[src/rtl/rom_arb_pkg.sv]
// Shared types for the ROM read-port arbiter.
//   arb_state_t : arbitration FSM state (who wins a tie, or DM-only while locked)
//   NOP_WORD    : word handed to fetch for out-of-range addresses (addi x0,x0,0)
package rom_arb_pkg;
  typedef enum logic [1:0] {ARB_IF, ARB_DM, ARB_DM_LOCKED} arb_state_t;
  localparam logic [31:0] NOP_WORD = 32'h0000_0013;
endpackage

[src/rtl/rom_port_arbiter_if.sv]
// Bundle between the fetch/load requesters, the arbiter and memoriaROM.
//   IF side : if_req, if_addr -> if_gnt, if_rvalid, if_rdata
//   DM side : dm_req, dm_addr, dm_lock -> dm_gnt, dm_rvalid, dm_rdata
//   ROM side: rom_addr -> rom_data (combinational read)
// slave  = arbiter view; master = requesters plus the ROM itself.
interface rom_port_arbiter_if #(parameter int POS = 10);
  logic           if_req;
  logic [POS-1:0] if_addr;
  logic           if_gnt;
  logic           if_rvalid;
  logic [31:0]    if_rdata;
  logic           dm_req;
  logic [POS-1:0] dm_addr;
  logic           dm_lock;
  logic           dm_gnt;
  logic           dm_rvalid;
  logic [31:0]    dm_rdata;
  logic [POS-1:0] rom_addr;
  logic [31:0]    rom_data;

  modport slave (
    input  if_req, if_addr, dm_req, dm_addr, dm_lock, rom_data,
    output if_gnt, if_rvalid, if_rdata, dm_gnt, dm_rvalid, dm_rdata, rom_addr
  );

  modport master (
    output if_req, if_addr, dm_req, dm_addr, dm_lock, rom_data,
    input  if_gnt, if_rvalid, if_rdata, dm_gnt, dm_rvalid, dm_rdata, rom_addr
  );
endinterface

[src/rtl/rom_port_arbiter.sv]
// Shares memoriaROM's single read port between instruction fetch (IF) and
// the data-memory literal load path (DM). One grant per cycle, combinational
// grant, data registered one cycle later into the winner's RDATA with a
// one-cycle RVALID pulse. DM may lock the port across a multi-word burst.
//   clk, rst_n : clock, asynchronous active-low reset
//   bus        : rom_port_arbiter_if.slave (requests, grants, read data, ROM port)
module rom_port_arbiter
  import rom_arb_pkg::*;
#(
  parameter int POSICIONES = 1024,
  parameter int POS        = $clog2(POSICIONES)
) (
  input  logic                clk,
  input  logic                rst_n,
  rom_port_arbiter_if.slave   bus
);

  arb_state_t     state, next_state;
  logic           if_gnt, dm_gnt;
  logic [POS-1:0] rom_addr;
  logic [POS-1:0] addr_hold;
  logic           oob;
  logic           if_rvalid_q, dm_rvalid_q;
  logic [31:0]    if_rdata_q, dm_rdata_q;

  // State register
  always_ff @(posedge clk or negedge rst_n) begin
    if (!rst_n) state <= ARB_IF;
    else        state <= next_state;
  end

  // Next state: the port just served loses the next tie; a locked DM keeps
  // ownership until it issues an unlocked read.
  always_comb begin
    next_state = state;
    if (if_gnt)      next_state = ARB_DM;
    else if (dm_gnt) next_state = bus.dm_lock ? ARB_DM_LOCKED : ARB_IF;
  end

  // Grants and ROM address mux
  always_comb begin
    if_gnt = 1'b0;
    dm_gnt = 1'b0;
    unique case (state)
      ARB_IF: begin
        if_gnt = bus.if_req;
        dm_gnt = bus.dm_req & ~bus.if_req;
      end
      ARB_DM: begin
        dm_gnt = bus.dm_req;
        if_gnt = bus.if_req & ~bus.dm_req;
      end
      ARB_DM_LOCKED: dm_gnt = bus.dm_req;
      default: ;
    endcase
    // Idle cycles replay the last address so the ROM address bus stays quiet.
    if (if_gnt)      rom_addr = bus.if_addr;
    else if (dm_gnt) rom_addr = bus.dm_addr;
    else             rom_addr = addr_hold;
  end

  // Depth need not be a power of two, so the upper part of the address space
  // is unbacked and must not return ROM garbage.
  assign oob = 32'(rom_addr) >= 32'(POSICIONES);

  // Address hold and read-data capture
  always_ff @(posedge clk or negedge rst_n) begin
    if (!rst_n) begin
      addr_hold   <= '0;
      if_rvalid_q <= 1'b0;
      dm_rvalid_q <= 1'b0;
      if_rdata_q  <= '0;
      dm_rdata_q  <= '0;
    end else begin
      if_rvalid_q <= if_gnt;
      dm_rvalid_q <= dm_gnt;
      if (if_gnt | dm_gnt) addr_hold <= rom_addr;
      if (if_gnt) if_rdata_q <= oob ? NOP_WORD : bus.rom_data;
      if (dm_gnt) dm_rdata_q <= oob ? 32'h0 : bus.rom_data;
    end
  end

  assign bus.if_gnt    = if_gnt;
  assign bus.dm_gnt    = dm_gnt;
  assign bus.rom_addr  = rom_addr;
  assign bus.if_rvalid = if_rvalid_q;
  assign bus.dm_rvalid = dm_rvalid_q;
  assign bus.if_rdata  = if_rdata_q;
  assign bus.dm_rdata  = dm_rdata_q;

endmodule
[src/flat_wrapper.sv]
// flat-port wrapper written by rule: the top's interface ports become plain ports
module rom_port_arbiter_flat import rom_arb_pkg::*;
#(
  parameter int POSICIONES = 1024,
  parameter int POS        = $clog2(POSICIONES)
)
  (clk, rst_n, bus_if_req, bus_if_addr, bus_dm_req, bus_dm_addr, bus_dm_lock, bus_rom_data, bus_if_gnt, bus_if_rvalid, bus_if_rdata, bus_dm_gnt, bus_dm_rvalid, bus_dm_rdata, bus_rom_addr);
  rom_port_arbiter_if #(.POS(POS)) bus_i ();
  input  logic clk;
  input  logic rst_n;
  input wire logic [$bits(bus_i.if_req)-1:0] bus_if_req;
  input wire logic [$bits(bus_i.if_addr)-1:0] bus_if_addr;
  input wire logic [$bits(bus_i.dm_req)-1:0] bus_dm_req;
  input wire logic [$bits(bus_i.dm_addr)-1:0] bus_dm_addr;
  input wire logic [$bits(bus_i.dm_lock)-1:0] bus_dm_lock;
  input wire logic [$bits(bus_i.rom_data)-1:0] bus_rom_data;
  output wire logic [$bits(bus_i.if_gnt)-1:0] bus_if_gnt;
  output wire logic [$bits(bus_i.if_rvalid)-1:0] bus_if_rvalid;
  output wire logic [$bits(bus_i.if_rdata)-1:0] bus_if_rdata;
  output wire logic [$bits(bus_i.dm_gnt)-1:0] bus_dm_gnt;
  output wire logic [$bits(bus_i.dm_rvalid)-1:0] bus_dm_rvalid;
  output wire logic [$bits(bus_i.dm_rdata)-1:0] bus_dm_rdata;
  output wire logic [$bits(bus_i.rom_addr)-1:0] bus_rom_addr;
  assign bus_i.if_req = bus_if_req;
  assign bus_i.if_addr = bus_if_addr;
  assign bus_i.dm_req = bus_dm_req;
  assign bus_i.dm_addr = bus_dm_addr;
  assign bus_i.dm_lock = bus_dm_lock;
  assign bus_i.rom_data = bus_rom_data;
  assign bus_if_gnt = bus_i.if_gnt;
  assign bus_if_rvalid = bus_i.if_rvalid;
  assign bus_if_rdata = bus_i.if_rdata;
  assign bus_dm_gnt = bus_i.dm_gnt;
  assign bus_dm_rvalid = bus_i.dm_rvalid;
  assign bus_dm_rdata = bus_i.dm_rdata;
  assign bus_rom_addr = bus_i.rom_addr;
  rom_port_arbiter #(.POSICIONES(POSICIONES), .POS(POS)) u_core (.clk(clk), .rst_n(rst_n), .bus(bus_i));
endmodule
[config.mk]
export PLATFORM = ihp-sg13g2
export DESIGN_NAME = rom_port_arbiter_flat
export DESIGN_NICKNAME = d
export VERILOG_FILES = /design/src/rtl/rom_arb_pkg.sv /design/src/rtl/rom_port_arbiter_if.sv /design/src/rtl/rom_port_arbiter.sv /design/src/flat_wrapper.sv
export SDC_FILE = /design/constraint.sdc
export NUM_CORES = 1
export LEC_CHECK = 0
export BUFFER_PORTS_ARGS = -buffer_cell sg13g2_buf_1
export CORE_ASPECT_RATIO = 0.5
export CORE_MARGIN = 35
export CORE_UTILIZATION = 25
export DETAILED_ROUTE_END_ITERATION = 16
export GPL_TIMING_DRIVEN = 1
export PLACE_DENSITY = 0.49
export SLEW_MARGIN = 20
export SYNTH_ARGS = -nofsm -noshare
export SYNTH_HDL_FRONTEND = slang
export SYNTH_SLANG_ARGS = --single-unit
[constraint.sdc]
create_clock -name clk -period 1.8 [get_ports clk]
set_input_delay 0.09 -clock clk [delete_from_list [all_inputs] [get_ports clk]]
set_output_delay 0.09 -clock clk [all_outputs]
set_load 0.02 [all_outputs]
**After elaboration in Yosys (flattened, before gate mapping)**

Index checks and enable logic that the tools add are counted.

- Bitwise logic cells: 5
- Reduce and logical (&&, ||, !) cells: 3
- Muxes and demuxes: 7
- Equal/unequal tests: 2

Operators by type and width:

| kind | number |
|---|---|
| 10-bit 2-to-1 mux | 2 |
| 2-bit 2-to-1 mux | 3 |
| 1-bit one-hot mux with 2 select lines | 2 |
| 1-bit bitwise AND | 2 |
| 2-bit by 1-bit == test with 1-bit output, second input constant | 1 |
| 2-bit == test, second input constant | 1 |
| 2-bit logical NOT | 1 |
| 1-bit NOT | 2 |
| 2-bit nonzero test | 1 |
| 2-bit OR reduction | 1 |
| 1-bit bitwise OR | 1 |

- Output and inout port bits: 78
- Bits of input ports: 57
- Bits in registers: 78
- Logic and storage cells: 23

**Longest topological paths before layout**

Gate-level depths: netlist of the first run.

- Depth after elaboration: 5
- Depth in mapped cells: 6
- Mapped depth without buffers: 4

**Worst setup path after synthesis of the first run**

Ideal clock, no wire load.

- Kind: register to register
- From: reg u_core.state[1]
- To: reg u_core.dm_rdata_q[10], in the netlist u_core.bus.dm_rdata[10]
- Slack: 0.858 ns
- Required time: 1.678 ns
- Library setup time: 0.122 ns
- Clock period less this slack: 0.942 ns
- Stages on the path, launching flop included: 7
- Path buffers: 2
- Arrival: 0.820 ns
- Path through: dfrbpq_1 -> nand2b_2 -> nand2b_1 -> and2_1 -> buf_4 -> buf_8 -> mux2_1

- Longest elaborated chain between the ends: 3
- Elaborated cells between the ends (all ways): 5
- Classes of those cells: eq/ne (2); mux (1); reduce/logical (2)

RTL lines:

| element | RTL line | text |
|---|---|---|
| start, declared | rom_port_arbiter.sv:18 | `arb_state_t state, next_state;` |
| start signal, assigned | rom_port_arbiter.sv:29 | `else state <= next_state;` |
| 2-bit by 1-bit == test with 1-bit output or 2-bit == test (tied branches) | rom_port_arbiter.sv:44 | `unique case (state)` |
| 2-bit OR reduction (no source line) | - |  |
| 1-bit one-hot mux with 2 select lines (*) | rom_port_arbiter.sv:44 |  |
| named net bus_dm_gnt | flat_wrapper.sv:20 | `output wire logic [$bits(bus_i.dm_gnt)-1:0] bus_dm_gnt;` |
| end signal, assigned | rom_port_arbiter.sv:79 | `if (dm_gnt) dm_rdata_q <= oob ? 32'h0 : bus.rom_data;` |
| end, declared | rom_port_arbiter.sv:24 | `logic [31:0] if_rdata_q, dm_rdata_q;` |

Mark *: on every way through the listed nets, which the timed path passes. The rest lies on a longest branch.
A chain may end at the register's enable or synchronous reset.

**Worst setup path in the final report of the first run**

- From: reg u_core.state[1]
- To: out bus_rom_addr[5]

- Longest elaborated chain between the ends: 5
- Elaborated cells between the ends (all ways): 8
- Classes of those cells: eq/ne (2); mux (4); reduce/logical (2)

RTL lines:

| element | RTL line | text |
|---|---|---|
| 2-bit by 1-bit == test with 1-bit output or 2-bit == test (tied branches) | rom_port_arbiter.sv:44 |  |
| 2-bit OR reduction (no source line) | - |  |
| 1-bit one-hot mux with 2 select lines | rom_port_arbiter.sv:44 |  |
| 10-bit 2-to-1 mux | rom_port_arbiter.sv:58 | `else if (dm_gnt) rom_addr = bus.dm_addr;` |
| 10-bit 2-to-1 mux (*) | rom_port_arbiter.sv:57 | `if (if_gnt) rom_addr = bus.if_addr;` |
| end, declared | flat_wrapper.sv:23 | `output wire logic [$bits(bus_i.rom_addr)-1:0] bus_rom_addr;` |

Every way passes the cells marked *; elsewhere a longest branch is shown, timed or not.

==> reports/results.ini, run 1 <==
[critical_path]
crit_required_ns = 1.71
cp_max_fo = 8
ff2ff_path_depth = 7
critPathArrivalTime_ns = 1.51
r2r_slack_ns = 0.25
timing.rr.start = u_core.state[1]
r2r-end = u_core.addr_hold[9]
worstSetupEndpointType = output pin
critical_path_class = reg -> out
critPathLaunchType = flip-flop

[global_routing]
grt-ovfl-total = 0
busiest_layer = Metal2
grtUsageTotal = 0.0421
grt_pass1_vias = 2679
grt_pass1_wl_mm = 22.5
grt_use_metal4 = 0
gr-usage-metal2 = 0.130
grt_max_degree = 17
antenna_found_initial = 0
gr-usage-metal3 = 0.0476

[job]
cap_violations = 0

[routing]
drtIter0Drc = 134
num_vias = 2405
drt_pass1_iterations = 4
wl_per_cell_microns = 36.1
ant_nets = 0
vias_per_cell = 5.47
remaining_drc_errors = 0
routed_wl_mm = 15.9

[sta]
hold_viol = 0
rsz0062_at_grt = no
fin_crit_ns = 1.60
drv_fanout = 1
fmax_mhz = 624
maxSlewViolCount = 0
max-slew-margin-rel = 0.900
fin_skew_ns = 0.00337
finalSetupTns_ns = 0
period_share = 0.890
worstMarginPinSlew_ns = 0.251
finalSetupViolCount = 0

[finish]
area_delta_synth_final_pct = 45.0
diodes = 0
fin_util = 0.381
final_common_cell = buf_1
finalNetCount = 497
nFillCells = 1335
drive_gt1_frac = 0.0477
layout_common_cells = buf_1, dfrbpq_1, mux2_1

[floorplan]
die_y_microns = 177
num_tap_cells = 0
dieWidth_microns = 284
ioPinCount = 135
start_util = 0.263
coreArea_sq_um = 21800
rows = 27
die_area_sq_um = 50400

[clocking]
cts.path.max_buffers = 2
h-tree-depth = 4
cts_buffers = 17
holdBufCountCts = 44
path_clk_slew_ns = 0.03
cts_setup_buffers = 0
ctsResizeCount = 0
clock_latency_ns = 0.29
numClockSinks = 78
cts_tree = done
cts_root_buffer = buf_8

[status]
status = finished, violations left
violations = max-fanout violations

[hold_path]
min_path_type = in -> reg
hp-start = bus_rom_data[25]
whs_path_depth = 2
holdPathEnd = u_core.bus.dm_rdata[25]

[power_and_ir_drop]
clockPowerShare = 0.236
powerDensity_nw_per_um2 = 966
leakagePower_nw = 912
p_sw_mw = 2.12
seqPwrFrac = 0.469
p_int_mw = 5.92
vdd_drop_max_mv = 4.95
pwr-share-comb = 0.296
netSwitchingFraction = 0.263

[yosys]
synth-seq-area-share = 0.665
ys_ff_latch = 78
syn_area_per_cell_sq_um = 26.2
ys_warn_count = 1
synth_area_sq_um = 5740
synth_cell_types = 16
synth_cells = 219
mappedNetlistNets = 276

[place]
hpwl_mm = 13.0
place_congestion = 0.471
io_buffers = 134

-- cell usage after synthesis, drive strengths merged --
master,count,area [sq um]
buf,14,187
inv,12,65.3
a22oi,20,217
dfrbpq,78,3820
o21ai,1,9.07
mux2,64,1160
nand3,10,90.7
nand2b,2,23.6
a21oi,15,136
nor3,1,9.07
a21o,1,12.7
and2,1,9.07
-- registers in the layout, summed over array words and instances, names as in the netlist --
signal                flops
u_core.bus.dm_rdata      32
u_core.state              2
u_core.bus.if_rvalid      1
u_core.bus.if_rdata      32
u_core.bus.dm_rvalid      1
u_core.addr_hold         10
-- stage by stage --
step	power (mW)	hold slack (ns)	cells	instance area, sq um	setup WS, ns
after floorplan	5.17	0.187	219	5740	0.858
after global routing	8.43	0.000724	440	8320	0.0735
after detailed placement	6.05	0.281	373	6780	0.443
after global placement	6.04	0.279	373	6780	0.502
after CTS	8.15	0.000229	436	8260	0.172
final	8.04	0.0132	440	8320	0.197
-- worst max path at each step --
stage / slack [ns] / endpoint / startpoint
floorplan: 0.86 / bus_rom_addr[2] / u_core.state[1]
global placement: 0.50 / u_core.bus.if_rdata[4] / u_core.state[1]
detailed placement: 0.44 / u_core.bus.dm_rdata[7] / bus_dm_req
CTS: 0.17 / bus_rom_addr[5] / u_core.state[1]
global route: 0.07 / bus_rom_addr[5] / u_core.state[1]
finish: 0.20 / bus_rom_addr[5] / u_core.state[1]
-- final cells by class --
type / instances / area [sq um] / area share
sequential: 78 / 3820 / 0.459
timing repair buffer: 216 / 2010 / 0.241
multi-input combinational: 115 / 1670 / 0.201
clock buffer: 17 / 749 / 0.0900
inverter: 12 / 65.3 / 0.00785
clock inverter: 2 / 10.9 / 0.00131
-- power groups by stage --
stage | Clock [mW] | Sequential (mW) | Combinational (mW)
after floorplan | 0 | 4.17 | 0.998
after CTS | 1.93 | 3.78 | 2.44
final | 1.90 | 3.77 | 2.38
after global routing | 2.00 | 3.85 | 2.58
after detailed placement | 0 | 3.80 | 2.25
after global placement | 0 | 3.79 | 2.25
-- worst max-delay path, cell delays in order (launching register included) --
cell,delay [ns]
dfrbpq_1,0.20
nand2b_2,0.14
a21oi_1,0.19
buf_2,0.21
buf_1,0.16
a21oi_1,0.07
a22oi_1,0.10
buf_1,0.16
-- cells by family after synthesis --
family          Yosys count  synth area share
compound gates           37            0.0653
mux                      64             0.202
flops                    78             0.665
simple gates             14            0.0231
buf+inv                  26            0.0439
-- per-layer routing --
layer | share of wire | wire length, microns
Metal2 | 0.68 | 10800
Metal3 | 0.30 | 4740
Metal4 | 0.017 | 271
Metal5 | 0 | 0
Power figures use the tool's default switching activity.
==> inputs of run 2 (changes only) <==
CORE_MARGIN = unset   (was 35)
==> reports/results.ini, run 2 (same netlist as run 1, synthesis figures left out) <==
[status]
status = finished, violations left
violations = max-fanout violations

[routing]
vias_per_cell = 5.47
wl_per_cell_microns = 30.5
remaining_drc_errors = 0
routed_wl_mm = 13.4
ant_nets = 0
num_vias = 2400
drtIter0Drc = 92
drt_pass1_iterations = 4

[floorplan]
dieWidth_microns = 249
die_area_sq_um = 35400
ioPinCount = 135
rows = 27
start_util = 0.263
die_y_microns = 142
num_tap_cells = 0
coreArea_sq_um = 21800

[place]
hpwl_mm = 10.4
io_buffers = 134
place_congestion = 0.509

[sta]
period_share = 0.876
finalSetupViolCount = 0
max-slew-margin-rel = 0.862
fin_skew_ns = 0.00603
rsz0062_at_grt = no
fin_hold_ws_ns = 0.0109
fmax_mhz = 634
hold_viol = 0
fin_crit_ns = 1.58
maxSlewViolCount = 0
drv_fanout = 1
finalSetupTns_ns = 0
worstMarginPinSlew_ns = 0.346

[hold_path]
min_path_type = in -> reg
hp-start = bus_rom_data[25]
holdPathEnd = u_core.bus.if_rdata[25]
whs_path_depth = 2

[clocking]
h-tree-depth = 4
cts_root_buffer = buf_8
cts_tree = done
cts.path.max_buffers = 2
path_clk_slew_ns = 0.03
cts_buffers = 17
numClockSinks = 78
clock_latency_ns = 0.29
ctsResizeCount = 0
holdBufCountCts = 40
cts_setup_buffers = 0

[critical_path]
critical_path_class = reg -> reg
crit_required_ns = 1.97
timing.rr.start = u_core.state[1]
r2r-end = u_core.addr_hold[1]
ff2ff_path_depth = 6
critPathArrivalTime_ns = 1.75
r2r_slack_ns = 0.22
cp_max_fo = 8
critPathLaunchType = flip-flop
worstSetupEndpointType = flip-flop

[finish]
layout_common_cells = buf_1, dfrbpq_1, mux2_1
diodes = 0
finalNetCount = 496
final_common_cell = buf_1
multi_input_area_sq_um = 1670
nFillCells = 1359
area_delta_synth_final_pct = 44.5
seq_area_sq_um = 3820
drive_gt1_frac = 0.0547

[global_routing]
grt_pass1_wl_mm = 19.5
grt-ovfl-total = 0
grtUsageTotal = 0.0508
antenna_found_initial = 0
grt_pass1_vias = 2621
grt_max_degree = 17

[power_and_ir_drop]
leakagePower_nw = 905
vdd_drop_max_mv = 10.5
powerDensity_nw_per_um2 = 963

[job]
cap_violations = 0

run 2: cell types whose count changed in the layout (fill, tap and decap cells not counted), sizes merged:
cell / change
buf: +3
dlygate4sd3: -4
run 2: final cells by class:
type,instances,share of cell area
clock inverters,2,0.00131
flip-flops and latches,78,0.461
clock buffers,17,0.0903
repair buffers,215,0.239
inverters,12,0.00787
multi-input cells,115,0.201
run 2: stage by stage:
step                utilization  area, sq um  total power [mW]  cells  worst slack, ns
floorplan                     -         5740              5.17    219            0.858
global placement          0.313         6820              5.96    376            0.406
detailed placement        0.313         6820              5.96    376            0.392
CTS                       0.378         8230              8.09    435            0.177
global route              0.381         8300              8.38    439           0.0453
finish                    0.381         8300              7.99    439            0.222
run 2: worst max-delay path, stage by stage (launching register included):
cell	delay [ns]
dfrbpq_1	0.21
nand2b_2	0.14
a21oi_1	0.29
buf_1	0.18
buf_1	0.15
a22oi_1	0.10
dlygate4sd3_1	0.39
run 2: metal layers:
layer / vias up / wire length (microns) / part of all wire / GRT usage
Metal5: - / 0 / 0 / 0
Metal1: 1295 / - / - / -
Metal3: 14 / 4850 / 0.36 / 0.0693
Metal4: 0 / 31 / 0.0023 / 0
Metal2: 1091 / 8510 / 0.64 / 0.143
run 2: worst max path at each step:
stage,endpoint,start,cells past startpoint,slack [ns]
finish,u_core.addr_hold[1],u_core.state[1],6,0.22
global route,bus_rom_addr[3],u_core.state[1],6,0.05
CTS,bus_rom_addr[9],u_core.state[1],6,0.18
detailed placement,u_core.bus.if_rdata[4],u_core.state[1],5,0.39
global placement,u_core.bus.if_rdata[10],u_core.state[1],5,0.41
floorplan,bus_rom_addr[2],u_core.state[1],6,0.86
run 2: power breakdown:
group	internal, mW	switching [mW]	total [mW]
combinational	1.10	1.22	2.31
sequential	3.53	0.257	3.78
clock	1.33	0.562	1.89
==> inputs of run 3 (changes only) <==
==> constraint.sdc (replaced) <==
create_clock -name clk -period 1.8 [get_ports clk]
set_input_delay 0.36 -clock clk [delete_from_list [all_inputs] [get_ports clk]]
set_output_delay 0.36 -clock clk [all_outputs]
set_load 0.02 [all_outputs]
==> reports/results.ini, run 3 (same netlist as run 1, synthesis figures left out) <==
[floorplan]
num_tap_cells = 0
dieWidth_microns = 249
coreArea_sq_um = 21800
die_y_microns = 142
ioPinCount = 135
rows = 27
die_area_sq_um = 35400
start_util = 0.263

[power_and_ir_drop]
powerDensity_nw_per_um2 = 1020
vdd_drop_max_mv = 5.82
leakagePower_nw = 936

[global_routing]
grt_pass1_wl_mm = 19.0
antenna_found_initial = 0
grt-ovfl-total = 0
grt_pass1_vias = 2522
grtUsageTotal = 0.0490
grt_max_degree = 17

[place]
io_buffers = 134
placedInstanceArea_sq_um = 6920
place_congestion = 0.512
hpwl_mm = 10.4
preCtsSetupSlack_ns = 0.112

[routing]
drtIter0Drc = 81
ant_nets = 0
vias_per_cell = 5.61
wl_per_cell_microns = 32.3
remaining_drc_errors = 0
num_vias = 2210
drt_pass1_iterations = 4
routed_wl_mm = 12.7

[clocking]
path_clk_slew_ns = 0.03
numClockSinks = 78
cts_buffers = 17
holdBufCountCts = 0
cts.path.max_buffers = 2
cts_root_buffer = buf_8
cts_tree = done
h-tree-depth = 4
clock_latency_ns = 0.29

[finish]
finalNetCount = 451
seq_area_sq_um = 3820
design_area_sq_um = 7690
fin_util = 0.353
layout_common_cells = buf_1, dfrbpq_1, mux2_1
nFillCells = 1372
final_common_cell = buf_1
diodes = 0
area_delta_synth_final_pct = 34.0
multi_input_area_sq_um = 1680
drive_gt1_frac = 0.0888

[hold_path]
min_path_type = in -> reg

[critical_path]
cpPeakStageDelay_ns = 0.23
critPathLaunchType = flip-flop
cp_max_fo = 6
crit_chain = nand2b_2 -> nand2b_1 -> buf_2 -> nand3_1 -> a22oi_1 -> buf_1
cpMaxStageDelayCell = dfrbpq_1
worstSetupEndpointType = output pin
crit_required_ns = 1.44
critPathArrivalTime_ns = 1.31
critical_path_class = reg -> out

[sta]
fin_skew_ns = 0.00210
max-slew-margin-rel = 0.905
hold_viol = 0
period_share = 0.929
rsz0062_at_grt = no
worstMarginPinSlew_ns = 0.237
drv_fanout = 1
fin_crit_ns = 1.67
finalSetupTns_ns = 0
fmax_mhz = 598
maxSlewViolCount = 0
finalSetupViolCount = 0
fin_hold_ws_ns = 0.256
layout_setup_ws_ns = 0.129

[job]
cap_violations = 0

[status]
violations = max-fanout violations
status = finished, violations left

[run 3: cell count changes in the layout (fill, tap and decap cells not counted)]
cell / change
dlygate4sd3_1: -44
buf_1: -10
buf_8: +7
buf_2: +3
a21oi_1: -2
a21oi_2: +2
buf_4: -1
[run 3: repair_timing]
| action | 4_1_cts | 5_1_grt |
|---|---|---|
| gates resized for setup | 0 | 3 |
| setup buffers | 0 | 0 |
| setup endpoints to repair | 0 | 10 |
[run 3: report_power, final]
part | internal (mW) | switching, mW
Combinational | 0.973 | 1.21
Sequential | 3.53 | 0.259
Clock | 1.33 | 0.561
Total | 5.83 | 2.03
[run 3: routing by layer]
layer,routed length [microns],track usage
Metal2,7860,0.132
Metal3,4820,0.0716
Metal4,68,0
Metal5,0,0
[run 3: final cells by class]
cell class,instances,share of cell area
multi-input combinational,115,0.218
clock buffer,17,0.0974
timing repair buffer,170,0.178
sequential,78,0.497
inverter,12,0.00849
clock inverter,2,0.00141
[run 3: per-stage QoR]
step / total power, mW / std cells
5_1_grt: 8.23 / 394
3_3_place_gp: 6.05 / 375
4_1_cts: 7.96 / 394
3_5_place_dp: 6.04 / 375
6_report: 7.86 / 394
2_1_floorplan: 5.17 / 219
[run 3: worst max-delay path, delay by kind of cell (launching register included)]
kind                   cells  cell delay, ns
flip-flops                 1            0.23
AND/OR/NAND/NOR            3            0.40
AO/OA/AOI/OAI              1            0.10
buffers and inverters      2            0.29
[run 3: path summary, 6_finish.rpt]
| kind | slack [ns] | startpoint | cells after the start | endpoint |
|---|---|---|---|---|
| max | 0.13 | u_core.state[1] | 6 | bus_rom_addr[3] |
| min | 0.26 | bus_if_addr[5] | 3 | u_core.addr_hold[5] |
| max reg2reg | 0.50 | u_core.state[1] | 6 | u_core.bus.dm_rdata[8] |
| min reg2reg | 0.31 | u_core.bus.dm_rdata[18] | 1 | u_core.bus.dm_rdata[18] |
| max in group asynchronous | 0.93 | rst_n | 3 | u_core.bus.dm_rdata[16] |
| min in group asynchronous | 0.47 | rst_n | 2 | u_core.addr_hold[2] |
